--- config.mk ---
export PLATFORM = ihp-sg13g2
export DESIGN_NAME = bus_bridge_mux_flat
export DESIGN_NICKNAME = d
export VERILOG_FILES = /design/src/rtl/bus_bridge_mux_if.sv /design/src/rtl/bus_bridge_mux.sv /design/src/flat_wrapper.sv
export SDC_FILE = /design/constraint.sdc
export NUM_CORES = 1
export LEC_CHECK = 0
export BUFFER_PORTS_ARGS = -buffer_cell sg13g2_buf_2
export CAP_MARGIN = 10
export CORE_AREA = 22 22 203 188
export CTS_CLUSTER_SIZE = 7
export DETAILED_ROUTE_END_ITERATION = 7
export DIE_AREA = 0 0 225 210
export PLACE_DENSITY = 0.68
export SETUP_SLACK_MARGIN = 0.3
export SYNTH_ARGS = -nofsm -noshare
export SYNTH_HDL_FRONTEND = slang
export SYNTH_SLANG_ARGS = --single-unit
--- constraint.sdc ---
create_clock -name clk -period 2.4 [get_ports clk]
set_input_delay 0.12 -clock clk [delete_from_list [all_inputs] [get_ports clk]]
set_output_delay 0.12 -clock clk [all_outputs]
set_load 0.02 [all_outputs]
--- src/rtl/bus_bridge_mux_if.sv ---
// Host-side request/response channel of the multiplexed-bus bridge.
// The master drives a word request; the slave (bridge) returns ready and read data.
interface bus_bridge_mux_if;
  logic        valid;
  logic        ready;
  logic        rw;
  logic [31:0] addr;
  logic [31:0] dtw;
  logic [3:0]  wstrb;
  logic [31:0] dtr;

  modport master (output valid, rw, addr, dtw, wstrb, input ready, dtr);
  modport slave  (input valid, rw, addr, dtw, wstrb, output ready, dtr);
endinterface

--- src/rtl/bus_bridge_mux.sv ---
// Bridge from a 32-bit word request to a narrow multiplexed address/data bus:
// per beat, NALE address-latch phases, a stretched data phase and a turnaround.
module bus_bridge_mux #(
  parameter int DW     = 16,
  parameter int AW     = 32,
  parameter int WAIT_W = 4
) (
  input  logic                 clk,
  input  logic                 reset,
  bus_bridge_mux_if.slave      host,
  input  logic [WAIT_W-1:0]    cfg_wait,
  input  logic [DW-1:0]        bus_din,
  output logic [DW-1:0]        bus_dout,
  output logic                 bus_oe,
  output logic [AW/DW-1:0]     ale,
  output logic                 oe,
  output logic                 we,
  output logic [DW/8-1:0]      be,
  output logic                 busy
);
  localparam int NALE  = AW / DW;
  localparam int BEATS = 32 / DW;
  localparam int NBE   = DW / 8;
  localparam int PW    = (NALE > 1) ? $clog2(NALE) : 1;

  typedef enum logic [2:0] {IDLE, ADDR, DATA, TURN, DONE} state_t;

  state_t                 state_q, state_d;
  logic [2:0]             beat_q, beat_d, nb;
  logic [PW-1:0]          phase_q, phase_d;
  logic [WAIT_W-1:0]      wcnt_q, wcnt_d;
  logic [WAIT_W-1:0]      wait_q, wait_d;
  logic                   rw_q, rw_d;
  logic [31:0]            addr_q, addr_d;
  logic [31:0]            dtw_q, dtw_d;
  logic [3:0]             wstrb_q, wstrb_d;
  logic [31:0]            baddr_d;
  logic [DW-1:0]          addr_slice, wdat_slice;
  logic [NBE-1:0]         strb_slice;

  logic [BEATS-1:0][DW-1:0] dtr_q;
  logic [DW-1:0]          bus_dout_q;
  logic [NALE-1:0]        ale_q;
  logic [NBE-1:0]         be_q;
  logic                   bus_oe_q, oe_q, we_q, ready_q, busy_q;

  // Lowest beat at or after 'from' that needs bus cycles; BEATS means none left.
  function automatic logic [2:0] next_beat(input logic [2:0] from, input logic is_wr,
                                           input logic [3:0] strb);
    logic [2:0] r;
    r = 3'(BEATS);
    for (int b = BEATS - 1; b >= 0; b--)
      if (3'(b) >= from && (!is_wr || (|strb[b*NBE +: NBE])))
        r = 3'(b);
    return r;
  endfunction

  always_comb begin
    state_d = state_q;
    beat_d  = beat_q;
    phase_d = phase_q;
    wcnt_d  = wcnt_q;
    wait_d  = wait_q;
    rw_d    = rw_q;
    addr_d  = addr_q;
    dtw_d   = dtw_q;
    wstrb_d = wstrb_q;
    nb      = 3'(BEATS);
    case (state_q)
      IDLE: if (host.valid) begin
        rw_d    = host.rw;
        addr_d  = host.addr;
        dtw_d   = host.dtw;
        wstrb_d = host.wstrb;
        wait_d  = cfg_wait;
        nb      = next_beat(3'd0, host.rw, host.wstrb);
        beat_d  = nb;
        phase_d = '0;
        state_d = (nb == 3'(BEATS)) ? DONE : ADDR;
      end
      ADDR: if (phase_q == PW'(NALE - 1)) begin
        state_d = DATA;
        wcnt_d  = '0;
      end else begin
        phase_d = phase_q + 1'b1;
      end
      DATA: if (wcnt_q == wait_q) state_d = TURN;
            else wcnt_d = wcnt_q + 1'b1;
      TURN: begin
        nb = next_beat(beat_q + 3'd1, rw_q, wstrb_q);
        if (nb == 3'(BEATS)) begin
          state_d = DONE;
        end else begin
          state_d = ADDR;
          beat_d  = nb;
          phase_d = '0;
        end
      end
      DONE:    state_d = IDLE;
      default: state_d = IDLE;
    endcase
  end

  // Bus-side values for the cycle being entered, so every output is a flop.
  assign baddr_d    = (addr_d & 32'hFFFF_FFFC) + 32'(beat_d) * 32'(NBE);
  assign addr_slice = DW'(baddr_d >> (int'(phase_d) * DW));
  assign wdat_slice = DW'(dtw_d >> (int'(beat_d) * DW));
  assign strb_slice = NBE'(wstrb_d >> (int'(beat_d) * NBE));

  always_ff @(posedge clk) begin
    if (reset) begin
      state_q    <= IDLE;
      beat_q     <= '0;
      phase_q    <= '0;
      wcnt_q     <= '0;
      wait_q     <= '0;
      rw_q       <= 1'b0;
      addr_q     <= '0;
      dtw_q      <= '0;
      wstrb_q    <= '0;
      dtr_q      <= '0;
      bus_dout_q <= '0;
      ale_q      <= '0;
      be_q       <= '0;
      bus_oe_q   <= 1'b0;
      oe_q       <= 1'b0;
      we_q       <= 1'b0;
      ready_q    <= 1'b0;
      busy_q     <= 1'b0;
    end else begin
      state_q    <= state_d;
      beat_q     <= beat_d;
      phase_q    <= phase_d;
      wcnt_q     <= wcnt_d;
      wait_q     <= wait_d;
      rw_q       <= rw_d;
      addr_q     <= addr_d;
      dtw_q      <= dtw_d;
      wstrb_q    <= wstrb_d;
      ale_q      <= (state_d == ADDR) ? (NALE'(1) << phase_d) : '0;
      bus_oe_q   <= (state_d == ADDR) || (state_d == DATA && rw_d);
      bus_dout_q <= (state_d == ADDR) ? addr_slice :
                    (state_d == DATA && rw_d) ? wdat_slice : '0;
      oe_q       <= (state_d == DATA) && !rw_d;
      we_q       <= (state_d == DATA) && rw_d;
      be_q       <= (state_d == DATA) ? (rw_d ? strb_slice : '1) : '0;
      ready_q    <= (state_d == DONE);
      busy_q     <= (state_d != IDLE);
      // Read data is taken only on the final cycle of the stretched data phase.
      for (int b = 0; b < BEATS; b++)
        if (state_q == DATA && !rw_q && wcnt_q == wait_q && beat_q == 3'(b))
          dtr_q[b] <= bus_din;
    end
  end

  assign host.ready = ready_q;
  assign host.dtr   = dtr_q;
  assign bus_dout   = bus_dout_q;
  assign bus_oe     = bus_oe_q;
  assign ale        = ale_q;
  assign oe         = oe_q;
  assign we         = we_q;
  assign be         = be_q;
  assign busy       = busy_q;
endmodule

--- src/flat_wrapper.sv ---
// flat-port wrapper written by rule: the top's interface ports become plain ports
module bus_bridge_mux_flat 
#(
  parameter int DW     = 16,
  parameter int AW     = 32,
  parameter int WAIT_W = 4
)
  (clk, reset, cfg_wait, bus_din, bus_dout, bus_oe, ale, oe, we, be, busy, host_valid, host_rw, host_addr, host_dtw, host_wstrb, host_ready, host_dtr);
  bus_bridge_mux_if host_i ();
  input  logic clk;
  input  logic reset;
  input  logic [WAIT_W-1:0] cfg_wait;
  input  logic [DW-1:0] bus_din;
  output logic [DW-1:0] bus_dout;
  output logic bus_oe;
  output logic [AW/DW-1:0] ale;
  output logic oe;
  output logic we;
  output logic [DW/8-1:0] be;
  output logic busy;
  input wire logic [$bits(host_i.valid)-1:0] host_valid;
  input wire logic [$bits(host_i.rw)-1:0] host_rw;
  input wire logic [$bits(host_i.addr)-1:0] host_addr;
  input wire logic [$bits(host_i.dtw)-1:0] host_dtw;
  input wire logic [$bits(host_i.wstrb)-1:0] host_wstrb;
  output wire logic [$bits(host_i.ready)-1:0] host_ready;
  output wire logic [$bits(host_i.dtr)-1:0] host_dtr;
  assign host_i.valid = host_valid;
  assign host_i.rw = host_rw;
  assign host_i.addr = host_addr;
  assign host_i.dtw = host_dtw;
  assign host_i.wstrb = host_wstrb;
  assign host_ready = host_i.ready;
  assign host_dtr = host_i.dtr;
  bus_bridge_mux #(.DW(DW), .AW(AW), .WAIT_W(WAIT_W)) u_core (.clk(clk), .reset(reset), .host(host_i), .cfg_wait(cfg_wait), .bus_din(bus_din), .bus_dout(bus_dout), .bus_oe(bus_oe), .ale(ale), .oe(oe), .we(we), .be(be), .busy(busy));
endmodule
==> results of run 1 <==
-- power groups by stage --
stage	clock [uW]	sequential, uW	combinational (uW)
6_report	2830	3310	624
5_1_grt	2970	3320	686
4_1_cts	2860	3310	616
3_5_place_dp	0	3340	553
3_3_place_gp	0	3340	550
2_1_floorplan	0	3350	366
-- path summary, 6_finish.rpt --
check	to	slack (ns)
setup / recovery	u_core.bus_dout[4]	0.42
hold / removal	u_core.addr_q[3]	0.04
setup reg to reg	u_core.bus_dout[4]	0.42
hold reg to reg	u_core.host.dtr[28]	0.29
-- metal layers --
metal   up-vias  share of wire  track usage
Metal4        2          0.023      0.00121
Metal2     2759           0.54        0.198
Metal5        -         0.0012            0
Metal1     3394              -            -
Metal3       97           0.44        0.132
-- cell usage after synthesis (9+ instances only) --
cell,number
sg13g2_a22oi_1,20
sg13g2_nor2_1,32
sg13g2_buf_1,25
sg13g2_and2_1,40
sg13g2_inv_1,9
sg13g2_nand2_1,171
sg13g2_buf_2,17
sg13g2_nand3_1,10
sg13g2_mux4_1,18
sg13g2_dfrbpq_1,138
sg13g2_o21ai_1,21
sg13g2_nor4_1,11
sg13g2_mux2_1,16
sg13g2_xnor2_1,13
sg13g2_a21oi_1,105
-- per-stage QoR --
step / area, um^2 / util
2_1_floorplan: 14000 / -
3_3_place_gp: 15200 / 0.518
3_5_place_dp: 15200 / 0.518
4_1_cts: 17700 / 0.605
5_1_grt: 17900 / 0.609
6_report: 17900 / 0.609
-- state kept, by name, summed over array words and instances (netlist names), 2 cells and up --
name / cells
u_core.state_q: 2
u_core.beat_q: 3
u_core.be: 2
u_core.wait_q: 4
u_core.dtw_q: 32
u_core.addr_q: 30
u_core.host.dtr: 32
u_core.wstrb_q: 4
u_core.bus_dout: 16
u_core.wcnt_q: 4
u_core.ale: 2
-- cells by family (layout without fill, tap and decap cells) --
family,count (synthesis),after routing
muxes,37,37
AOI/OAI and AO/OA,157,157
and+or+nand+nor,321,321
buffers and inverters,63,353
other,1,138
xor gates and xnor gates,21,21
DFF,138,138
-- repair_timing --
item                       CTS  global route
gates resized for setup      0             6
setup endpoints to repair    2            44
setup buffers                3            13
hold endpoints to repair    75             0
hold buffers                59             0
pin swaps                    1             5
-- worst register-to-register path, delay by kind of cell (launching register included) --
kind,cells,stage delay (ns)
AO/OA/AOI/OAI,3,0.45
flip-flops,1,0.25
AND/OR/NAND/NOR,4,0.77
XOR/XNOR,1,0.17
buffers and inverters,2,0.22
-- layout make-up --
type / count / area share
clock inverter: 10 / 0.00305
sequential: 138 / 0.378
tie: 138 / 0.0561
multi-input combinational: 536 / 0.314
timing repair buffer: 285 / 0.161
inverter: 9 / 0.00274
clock buffer: 49 / 0.0842
==> results.cfg, run 1 <==
[synthesis]
synth_comb_area_leader = simple AND/OR/NAND/NOR gates
syn-instance-count = 738
synth.top_cells.by_area = sg13g2_dfrbpq_1 (52%), sg13g2_nand2_1 (9.6%), sg13g2_a21oi_1 (7.3%)
synth_cell_type_count = 39
synth_xor_xnor_area_share = 0.0235
synth_area_mm2 = 0.0130
yosysWarnings = 1
synthMuxAreaShare = 0.0798
synth_top_area_frac = 0.521
post-synth-top-area-cell = sg13g2_dfrbpq_1
synthFlopType = sg13g2_dfrbpq_1
seq_area_frac_synth = 0.521
post_synth_and_or_nand_nor_area_fraction = 0.211
synth_seq_cells = 138
syn_avg_cell_area_um2 = 17.6
synth-compound-area-share = 0.116

[worst_hold_path]
hold_path_depth = 4
hold_path.class = primary input to flip-flop
hold_path_startpoint = host_addr[3]

[critical_path]
worstReg2RegStart = u_core.state_q[0]
crit_path_buf_inv_count = 2
criticalPathCategory = flip-flop to flip-flop
cp_data_arrival_time_ns = 2.22
worst-endpoint-required_ns = 2.64
setup.worst_path.start = u_core.state_q[0]
rr_worst_depth = 10
critical_path.startpoint_type = flip-flop
slowest_stage = sg13g2_or4_1
critical_path.cell_chain = nor2b_2 > nand2_2 > or4_1 > a221oi_1 > o21ai_1 > buf_1 > buf_1 > nor4_1 > xor2_1 > o21ai_1
crit_path_end_kind = flip-flop
critPathMaxFanout = 7
worst_path_largest_cell_delay_ns = 0.26
critical_path_stages = 10
critical-path-top-delay-family = simple AND/OR/NAND/NOR gates

[outcome]
failed_checks = fanout limit
status = complete, but fails checks

[floorplanning]
core_box_area_mm2 = 0.0293
std_cell_rows = 43
x_dimension_of_the_die_um = 225
floorplan.die.height_um = 210
tapcell.inserted = 0
floorplan.initialDensity = 0.443
die-area_mm2 = 0.0473
number_of_top_level_design_ports = 149

[cells_and_area]
final_layout_size_suffix_gt1_frac = 0.188
final_cell_count_no_fill = 1165
leading_cell_type_in_the_layout_fill_and_taps_excluded = sg13g2_nand2_1
multi_input_comb_area_mm2 = 0.00561
most-common-layout-cells = sg13g2_nand2_1 (170), sg13g2_buf_2 (153), sg13g2_tiehi (138)
design.final.nets = 1249
seqCellArea_mm2 = 0.00676
num_antenna_cells = 0
final.fill_count = 1540
flow.area_growth_from_synthesis_pct = 37.6

[sta]
min_hold_slack_ns = 0.0372
finalClockSkew_ns = 0.00565
timing_hold_violations_final = 0
setup_viol = 0
maxSlewHeadroom = 0.828
max_slew.worst_pin.slew_ns = 0.432
post-route-period-util = 0.824
finalCriticalPeriod_ns = 1.98
fanout_violations = 1
final_setup_slack_of_the_worst_path_ns = 0.423
grt_setup_unrepaired = yes
timing.final.max_slew_violations = 0
sum_of_negative_setup_slack_ns = 0
peak_clock_frequency_supported_by_timing_mhz = 506

[detailed_routing]
detail_route.wirelength_um = 28800
wl_metal3_um = 12600
dr.pass1.iters = 4
vias_per_cell = 5.37
drc_errors = 0
drt_first_iter_violations = 269
metal4_wirelength_um = 667
post_drt_wl_per_cell_um = 24.8
sum_of_routed_wire_segments_on_metal2_um = 15500
vias = 6252
antenna_violating_nets_post_route = 0

[placement]
dpl_worst_slack_ns = 0.290
placed_cells = 1031
gp_congestion = 0.535
hpwlAfterDp_um = 22200
portBuffers = 146

[grt]
grt_max_degree = 17
wire_length_of_the_first_global_routing_pass_um = 43900
grt_use_total = 0.0809
grt-ovfl-total = 0
grt_antenna_before_repair = 0
first_global_vias = 6564

[cts]
cts-buffers-inserted = 49
worst_setup_hold_path_clk_slew_ns = 0.03
cts_htree_levels = 5
worst_skew_pair.late_latency_ns = 0.37
cts-root-buf = sg13g2_buf_8
clkSinkCount = 138
cts_buffer_depth = 3
tritoncts = built

[power]
internal_dissipation_uw = 5560
power.net_switching_uw = 1210
total_power_uw = 6770
p_leak_uw = 0.833
clock_power_share = 0.418
power.share.sequential = 0.490
irDropWorstVdd_mv = 4.60
power.switching_fraction = 0.179
p_per_area_mw_per_mm2 = 379
p_comb_frac = 0.092

[flow_run]
maxCapViolations = 0
Power figures use the tool's default switching activity.
==> inputs of run 2 (changes only) <==
==> constraint.sdc (replaced) <==
create_clock -name clk -period 1.9 [get_ports clk]
set_input_delay 0.095 -clock clk [delete_from_list [all_inputs] [get_ports clk]]
set_output_delay 0.095 -clock clk [all_outputs]
set_load 0.02 [all_outputs]
==> results.cfg, run 2 (same netlist as run 1, synthesis figures left out) <==
[outcome]
status = complete, but fails checks
failed_checks = fanout limit

[sta]
setup_viol = 0
timing.final.max_slew_violations = 0
min_hold_slack_ns = 0.0277
finalCriticalPeriod_ns = 1.63
post-route-period-util = 0.856
max_slew.worst_pin.slew_ns = 0.365
timing_hold_violations_final = 0
sum_of_negative_setup_slack_ns = 0
fanout_violations = 1
peak_clock_frequency_supported_by_timing_mhz = 615
grt_setup_unrepaired = yes
final_setup_slack_of_the_worst_path_ns = 0.275
finalClockSkew_ns = 0.00622
maxSlewHeadroom = 0.854

[grt]
grt_max_degree = 17
grt_use_total = 0.0848
grt_antenna_before_repair = 0
wire_length_of_the_first_global_routing_pass_um = 46100
first_global_vias = 6790
grt-ovfl-total = 0

[worst_hold_path]
min_delay_worst_endpoint = u_core.addr_q[8]
hold_path.class = primary input to flip-flop
hold_path_depth = 4
hold_path_startpoint = host_addr[8]

[cts]
cts_buffer_depth = 3
cts_htree_levels = 5
worst_skew_pair.late_latency_ns = 0.37
worst_setup_hold_path_clk_slew_ns = 0.03
clkSinkCount = 138
tritoncts = built
cts-root-buf = sg13g2_buf_8
cts-buffers-inserted = 49

[power]
p_leak_uw = 0.799
p_per_area_mw_per_mm2 = 462
irDropWorstVdd_mv = 17.6
total_power_uw = 8650

[critical_path]
worstReg2RegStart = u_core.state_q[0]
cp_data_arrival_time_ns = 1.85
setup.reg_to_reg.worst_slack_ns = 0.27
crit_path_end_kind = flip-flop
critPathMaxFanout = 7
worst-endpoint-required_ns = 2.12
critical_path.startpoint_type = flip-flop
capture_point_of_the_worst_reg_to_reg_path = u_core.bus_dout[4]
rr_worst_depth = 10
criticalPathCategory = flip-flop to flip-flop

[placement]
dpl_worst_slack_ns = 0.0475
hpwlAfterDp_um = 22800
gp_congestion = 0.519
portBuffers = 146

[floorplanning]
floorplan.initialDensity = 0.443
core_box_area_mm2 = 0.0293
die-area_mm2 = 0.0473
std_cell_rows = 43
floorplan.die.height_um = 210
number_of_top_level_design_ports = 149
x_dimension_of_the_die_um = 225
tapcell.inserted = 0

[cells_and_area]
design.final.nets = 1314
final.fill_count = 1452
most-common-layout-cells = sg13g2_nand2_1 (168), sg13g2_buf_2 (165), sg13g2_tiehi (138)
leading_cell_type_in_the_layout_fill_and_taps_excluded = sg13g2_nand2_1
final_layout_size_suffix_gt1_frac = 0.222
flow.area_growth_from_synthesis_pct = 44.3
num_antenna_cells = 0

[detailed_routing]
drt_first_iter_violations = 300
detail_route.wirelength_um = 30400
post_drt_wl_per_cell_um = 24.7
vias = 6599
antenna_violating_nets_post_route = 0
dr.pass1.iters = 4
vias_per_cell = 5.37
drc_errors = 0

[flow_run]
maxCapViolations = 0
==> run 2: worst max path at each step <==
stage / cells after the start / to / slack [ns] / startpoint
after floorplan: 10 / u_core.bus_dout[15] / 0.29 / u_core.host.ready
after global placement: 10 / u_core.bus_dout[13] / 0.09 / u_core.host.ready
after detailed placement: 10 / u_core.bus_dout[13] / 0.05 / u_core.host.ready
after CTS: 10 / u_core.bus_dout[4] / 0.29 / u_core.state_q[0]
after global routing: 11 / u_core.bus_dout[11] / 0.18 / u_core.rw_q
final: 10 / u_core.bus_dout[4] / 0.27 / u_core.state_q[0]
==> run 2: metrics by stage <==
stage               area [um^2]   util  std cells
floorplan                 14000      -        875
global placement          15400  0.524       1050
detailed placement        15400  0.524       1050
CTS                       18400  0.627       1201
global route              18700  0.639       1230
finish                    18700  0.639       1230
==> run 2: cell type report <==
class | instances | area, um^2 | area share
sequential | 138 | 6770 | 0.361
clock inverter | 10 | 54.4 | 0.00291
timing repair buffer | 350 | 3570 | 0.191
clock buffer | 49 | 1500 | 0.0803
multi-input combinational | 536 | 5780 | 0.309
inverter | 9 | 50.8 | 0.00271
tie | 138 | 1000 | 0.0535
==> run 2: repair_timing <==
item / CTS / global route
hold endpoints to repair: 78 / 0
gates resized for setup: 45 / 25
pin swaps: 25 / 39
setup buffers: 29 / 29
hold buffers: 63 / 0
setup endpoints to repair: 49 / 48
==> run 2: per-layer routing <==
layer   up-vias  wire, um  global-route usage
Metal5        -         0                   0
Metal4        0       744            0.000556
Metal3      130     12800               0.133
Metal2     2940     16800               0.214
Metal1     3529         -                   -
==> run 2: where the power goes <==
group	switching, uW	total (uW)	internal (uW)
combinational	443	874	431
sequential	47.5	4190	4140
clock	1080	3580	2510
total	1570	8650	7080
==> run 2: critical path, cell delays in order, from the launching register on <==
cell	delay (ns)
sg13g2_dfrbpq_2	0.19
sg13g2_nor2b_2	0.14
sg13g2_buf_2	0.11
sg13g2_a22oi_1	0.09
sg13g2_a221oi_1	0.19
sg13g2_a221oi_1	0.13
sg13g2_o21ai_1	0.16
sg13g2_buf_4	0.17
sg13g2_nor4_2	0.05
sg13g2_xor2_1	0.12
sg13g2_o21ai_1	0.13
==> inputs of run 3 (changes only) <==
--- a/config.mk
+++ b/config.mk
@@ -7,11 +7,11 @@
 export LEC_CHECK = 0
 export BUFFER_PORTS_ARGS = -buffer_cell sg13g2_buf_2
 export CAP_MARGIN = 10
-export CORE_AREA = 22 22 203 188
+export CORE_AREA = 22 22 197 183
 export CTS_CLUSTER_SIZE = 7
 export DETAILED_ROUTE_END_ITERATION = 7
-export DIE_AREA = 0 0 225 210
-export PLACE_DENSITY = 0.68
+export DIE_AREA = 0 0 219 205
+export PLACE_DENSITY = 0.72
 export SETUP_SLACK_MARGIN = 0.3
 export SYNTH_ARGS = -nofsm -noshare
 export SYNTH_HDL_FRONTEND = slang
==> results.cfg, run 3 (same netlist as run 1, synthesis figures left out) <==
[sta]
max_slew.worst_pin.slew_ns = 0.390
fanout_violations = 1
grt_setup_unrepaired = yes
sum_of_negative_setup_slack_ns = 0
finalClockSkew_ns = 0.00855
maxSlewHeadroom = 0.844
peak_clock_frequency_supported_by_timing_mhz = 544
timing_hold_violations_final = 0
setup_viol = 0
finalCriticalPeriod_ns = 1.84
post-route-period-util = 0.967
timing.final.max_slew_violations = 0

[floorplanning]
core_box_area_mm2 = 0.0277
floorplan.die.height_um = 205
x_dimension_of_the_die_um = 219
die-area_mm2 = 0.0449
tapcell.inserted = 0
number_of_top_level_design_ports = 149
std_cell_rows = 42
floorplan.initialDensity = 0.468

[grt]
grt_use_total = 0.0941
grt-ovfl-total = 0
grt_max_degree = 17
wire_length_of_the_first_global_routing_pass_um = 48200
first_global_vias = 6933
grt_antenna_before_repair = 0

[worst_hold_path]
hold_path.class = primary input to flip-flop
hold_path_startpoint = host_addr[31]
min_delay_worst_endpoint = u_core.addr_q[31]
hold_path_depth = 4

[cells_and_area]
final.fill_count = 1206
leading_cell_type_in_the_layout_fill_and_taps_excluded = sg13g2_buf_2
flow.area_growth_from_synthesis_pct = 50.1
multi_input_comb_area_mm2 = 0.00599
most-common-layout-cells = sg13g2_buf_2 (174), sg13g2_tiehi (138), sg13g2_nand2_1 (133)
num_antenna_cells = 0
design.final.nets = 1338
fin_util = 0.702
final_layout_size_suffix_gt1_frac = 0.281
seqCellArea_mm2 = 0.00678

[detailed_routing]
antenna_violating_nets_post_route = 0
metal4_wirelength_um = 1870
detail_route.wirelength_um = 33600
drt_first_iter_violations = 436
vias_per_cell = 5.64
post_drt_wl_per_cell_um = 26.8
sum_of_routed_wire_segments_on_metal2_um = 18100
vias = 7068
wl_metal3_um = 13700
drc_errors = 0
dr.pass1.iters = 5

[critical_path]
cp_data_arrival_time_ns = 2.08
setup.reg_to_reg.worst_slack_ns = 0.06
critical_path.startpoint_type = flip-flop
critical-path-top-delay-family = buffers and inverters
slowest_stage = sg13g2_dfrbpq_2
worstReg2RegStart = u_core.beat_q[0]
criticalPathCategory = flip-flop to flip-flop
worst-endpoint-required_ns = 2.15
rr_worst_depth = 17
critPathMaxFanout = 6
capture_point_of_the_worst_reg_to_reg_path = u_core.bus_dout[15]
most_common_cell_type_on_the_critical_path = sg13g2_buf_2
critical_path.cell_chain = buf_8 > buf_1 > buf_1 > buf_1 > buf_2 > buf_2 > buf_2 > buf_1 > buf_2 > buf_2 > a221oi_1 > buf_4 > buf_8 > mux4_1 > nand2_1 > o21ai_1 > a21o_1
crit_path_end_kind = flip-flop
worst_path_largest_cell_delay_ns = 0.19
crit_path_buf_inv_count = 12

[placement]
hpwlAfterDp_um = 22600
gp_congestion = 0.543
portBuffers = 146

[cts]
clkSinkCount = 138
cts_buffer_depth = 3
tritoncts = built
cts-root-buf = sg13g2_buf_8
worst_skew_pair.late_latency_ns = 0.37
cts-buffers-inserted = 49
cts_htree_levels = 5
worst_setup_hold_path_clk_slew_ns = 0.03

[power]
p_leak_uw = 0.684
p_per_area_mw_per_mm2 = 448
irDropWorstVdd_mv = 16.5

[outcome]
failed_checks = fanout limit
status = complete, but fails checks

[flow_run]
maxCapViolations = 0
-- run 3: cell types whose count changed in the layout (fill, tap and decap cells not counted), sizes merged --
| cell | before | now |
|---|---|---|
| buf | 336 | 360 |
-- run 3: worst max-delay path by stage --
stage	to	cells after the start	start	slack, ns
2_1_floorplan	u_core.bus_dout[15]	10	u_core.host.ready	0.29
3_3_place_gp	u_core.bus_dout[13]	13	u_core.state_q[0]	0.01
3_5_place_dp	u_core.bus_dout[13]	13	u_core.state_q[0]	-0.02
4_1_cts	u_core.bus_dout[0]	12	u_core.beat_q[2]	0.15
5_1_grt	u_core.bus_dout[12]	16	u_core.beat_q[0]	-0.05
6_report	u_core.bus_dout[15]	17	u_core.beat_q[0]	0.06
-- run 3: metal layers --
layer	vias up	track usage	share of wire
Metal1	3564	-	-
Metal2	3222	0.241	0.54
Metal3	278	0.144	0.41
Metal4	4	0.00218	0.056
Metal5	-	0	0.00071
-- run 3: timing repair --
| item | CTS | global route |
|---|---|---|
| endpoints found under the setup margin | 64 | 58 |
| hold buffers | 63 | 0 |
| resized for setup | 51 | 110 |
| pin swaps | 28 | 58 |
| gates cloned | 0 | 0 |
| hold endpoints to repair | 82 | 0 |
| setup buffers | 44 | 27 |
-- run 3: metrics by stage --
| step | worst slack, ns | cell area (um^2) | power (uW) | hold slack, ns | std cells |
|---|---|---|---|---|---|
| 6_report | 0.0632 | 19500 | 8720 | 0.0251 | 1254 |
| 3_5_place_dp | -0.0157 | 15500 | 4930 | 0.274 | 1061 |
| 5_1_grt | -0.0524 | 19500 | 8970 | 0.00201 | 1254 |
| 4_1_cts | 0.154 | 18700 | 8670 | 0.00207 | 1227 |
| 3_3_place_gp | 0.0127 | 15500 | 4920 | 0.271 | 1061 |
| 2_1_floorplan | 0.288 | 14000 | 4690 | 0.201 | 875 |
-- run 3: tightest hold or removal path: cells and delay by family --
kind	cells	cell delay [ns]
simple gates	2	0.11
buf+inv	1	0.06
compound gates	1	0.08
-- run 3: report_power, final --
part / internal, uW / switching (uW) / total (uW)
sequential: 4140 / 49.9 / 4190
clock: 2510 / 1090 / 3600
combinational: 461 / 474 / 935
total: 7110 / 1610 / 8720
-- run 3: cell type report --
type                       count  area share
timing repair buffer         374       0.211
sequential                   138       0.348
clock inverter                10     0.00279
clock buffer                  49      0.0772
tie                          138      0.0514
inverter                       9     0.00270
multi-input combinational    536       0.307
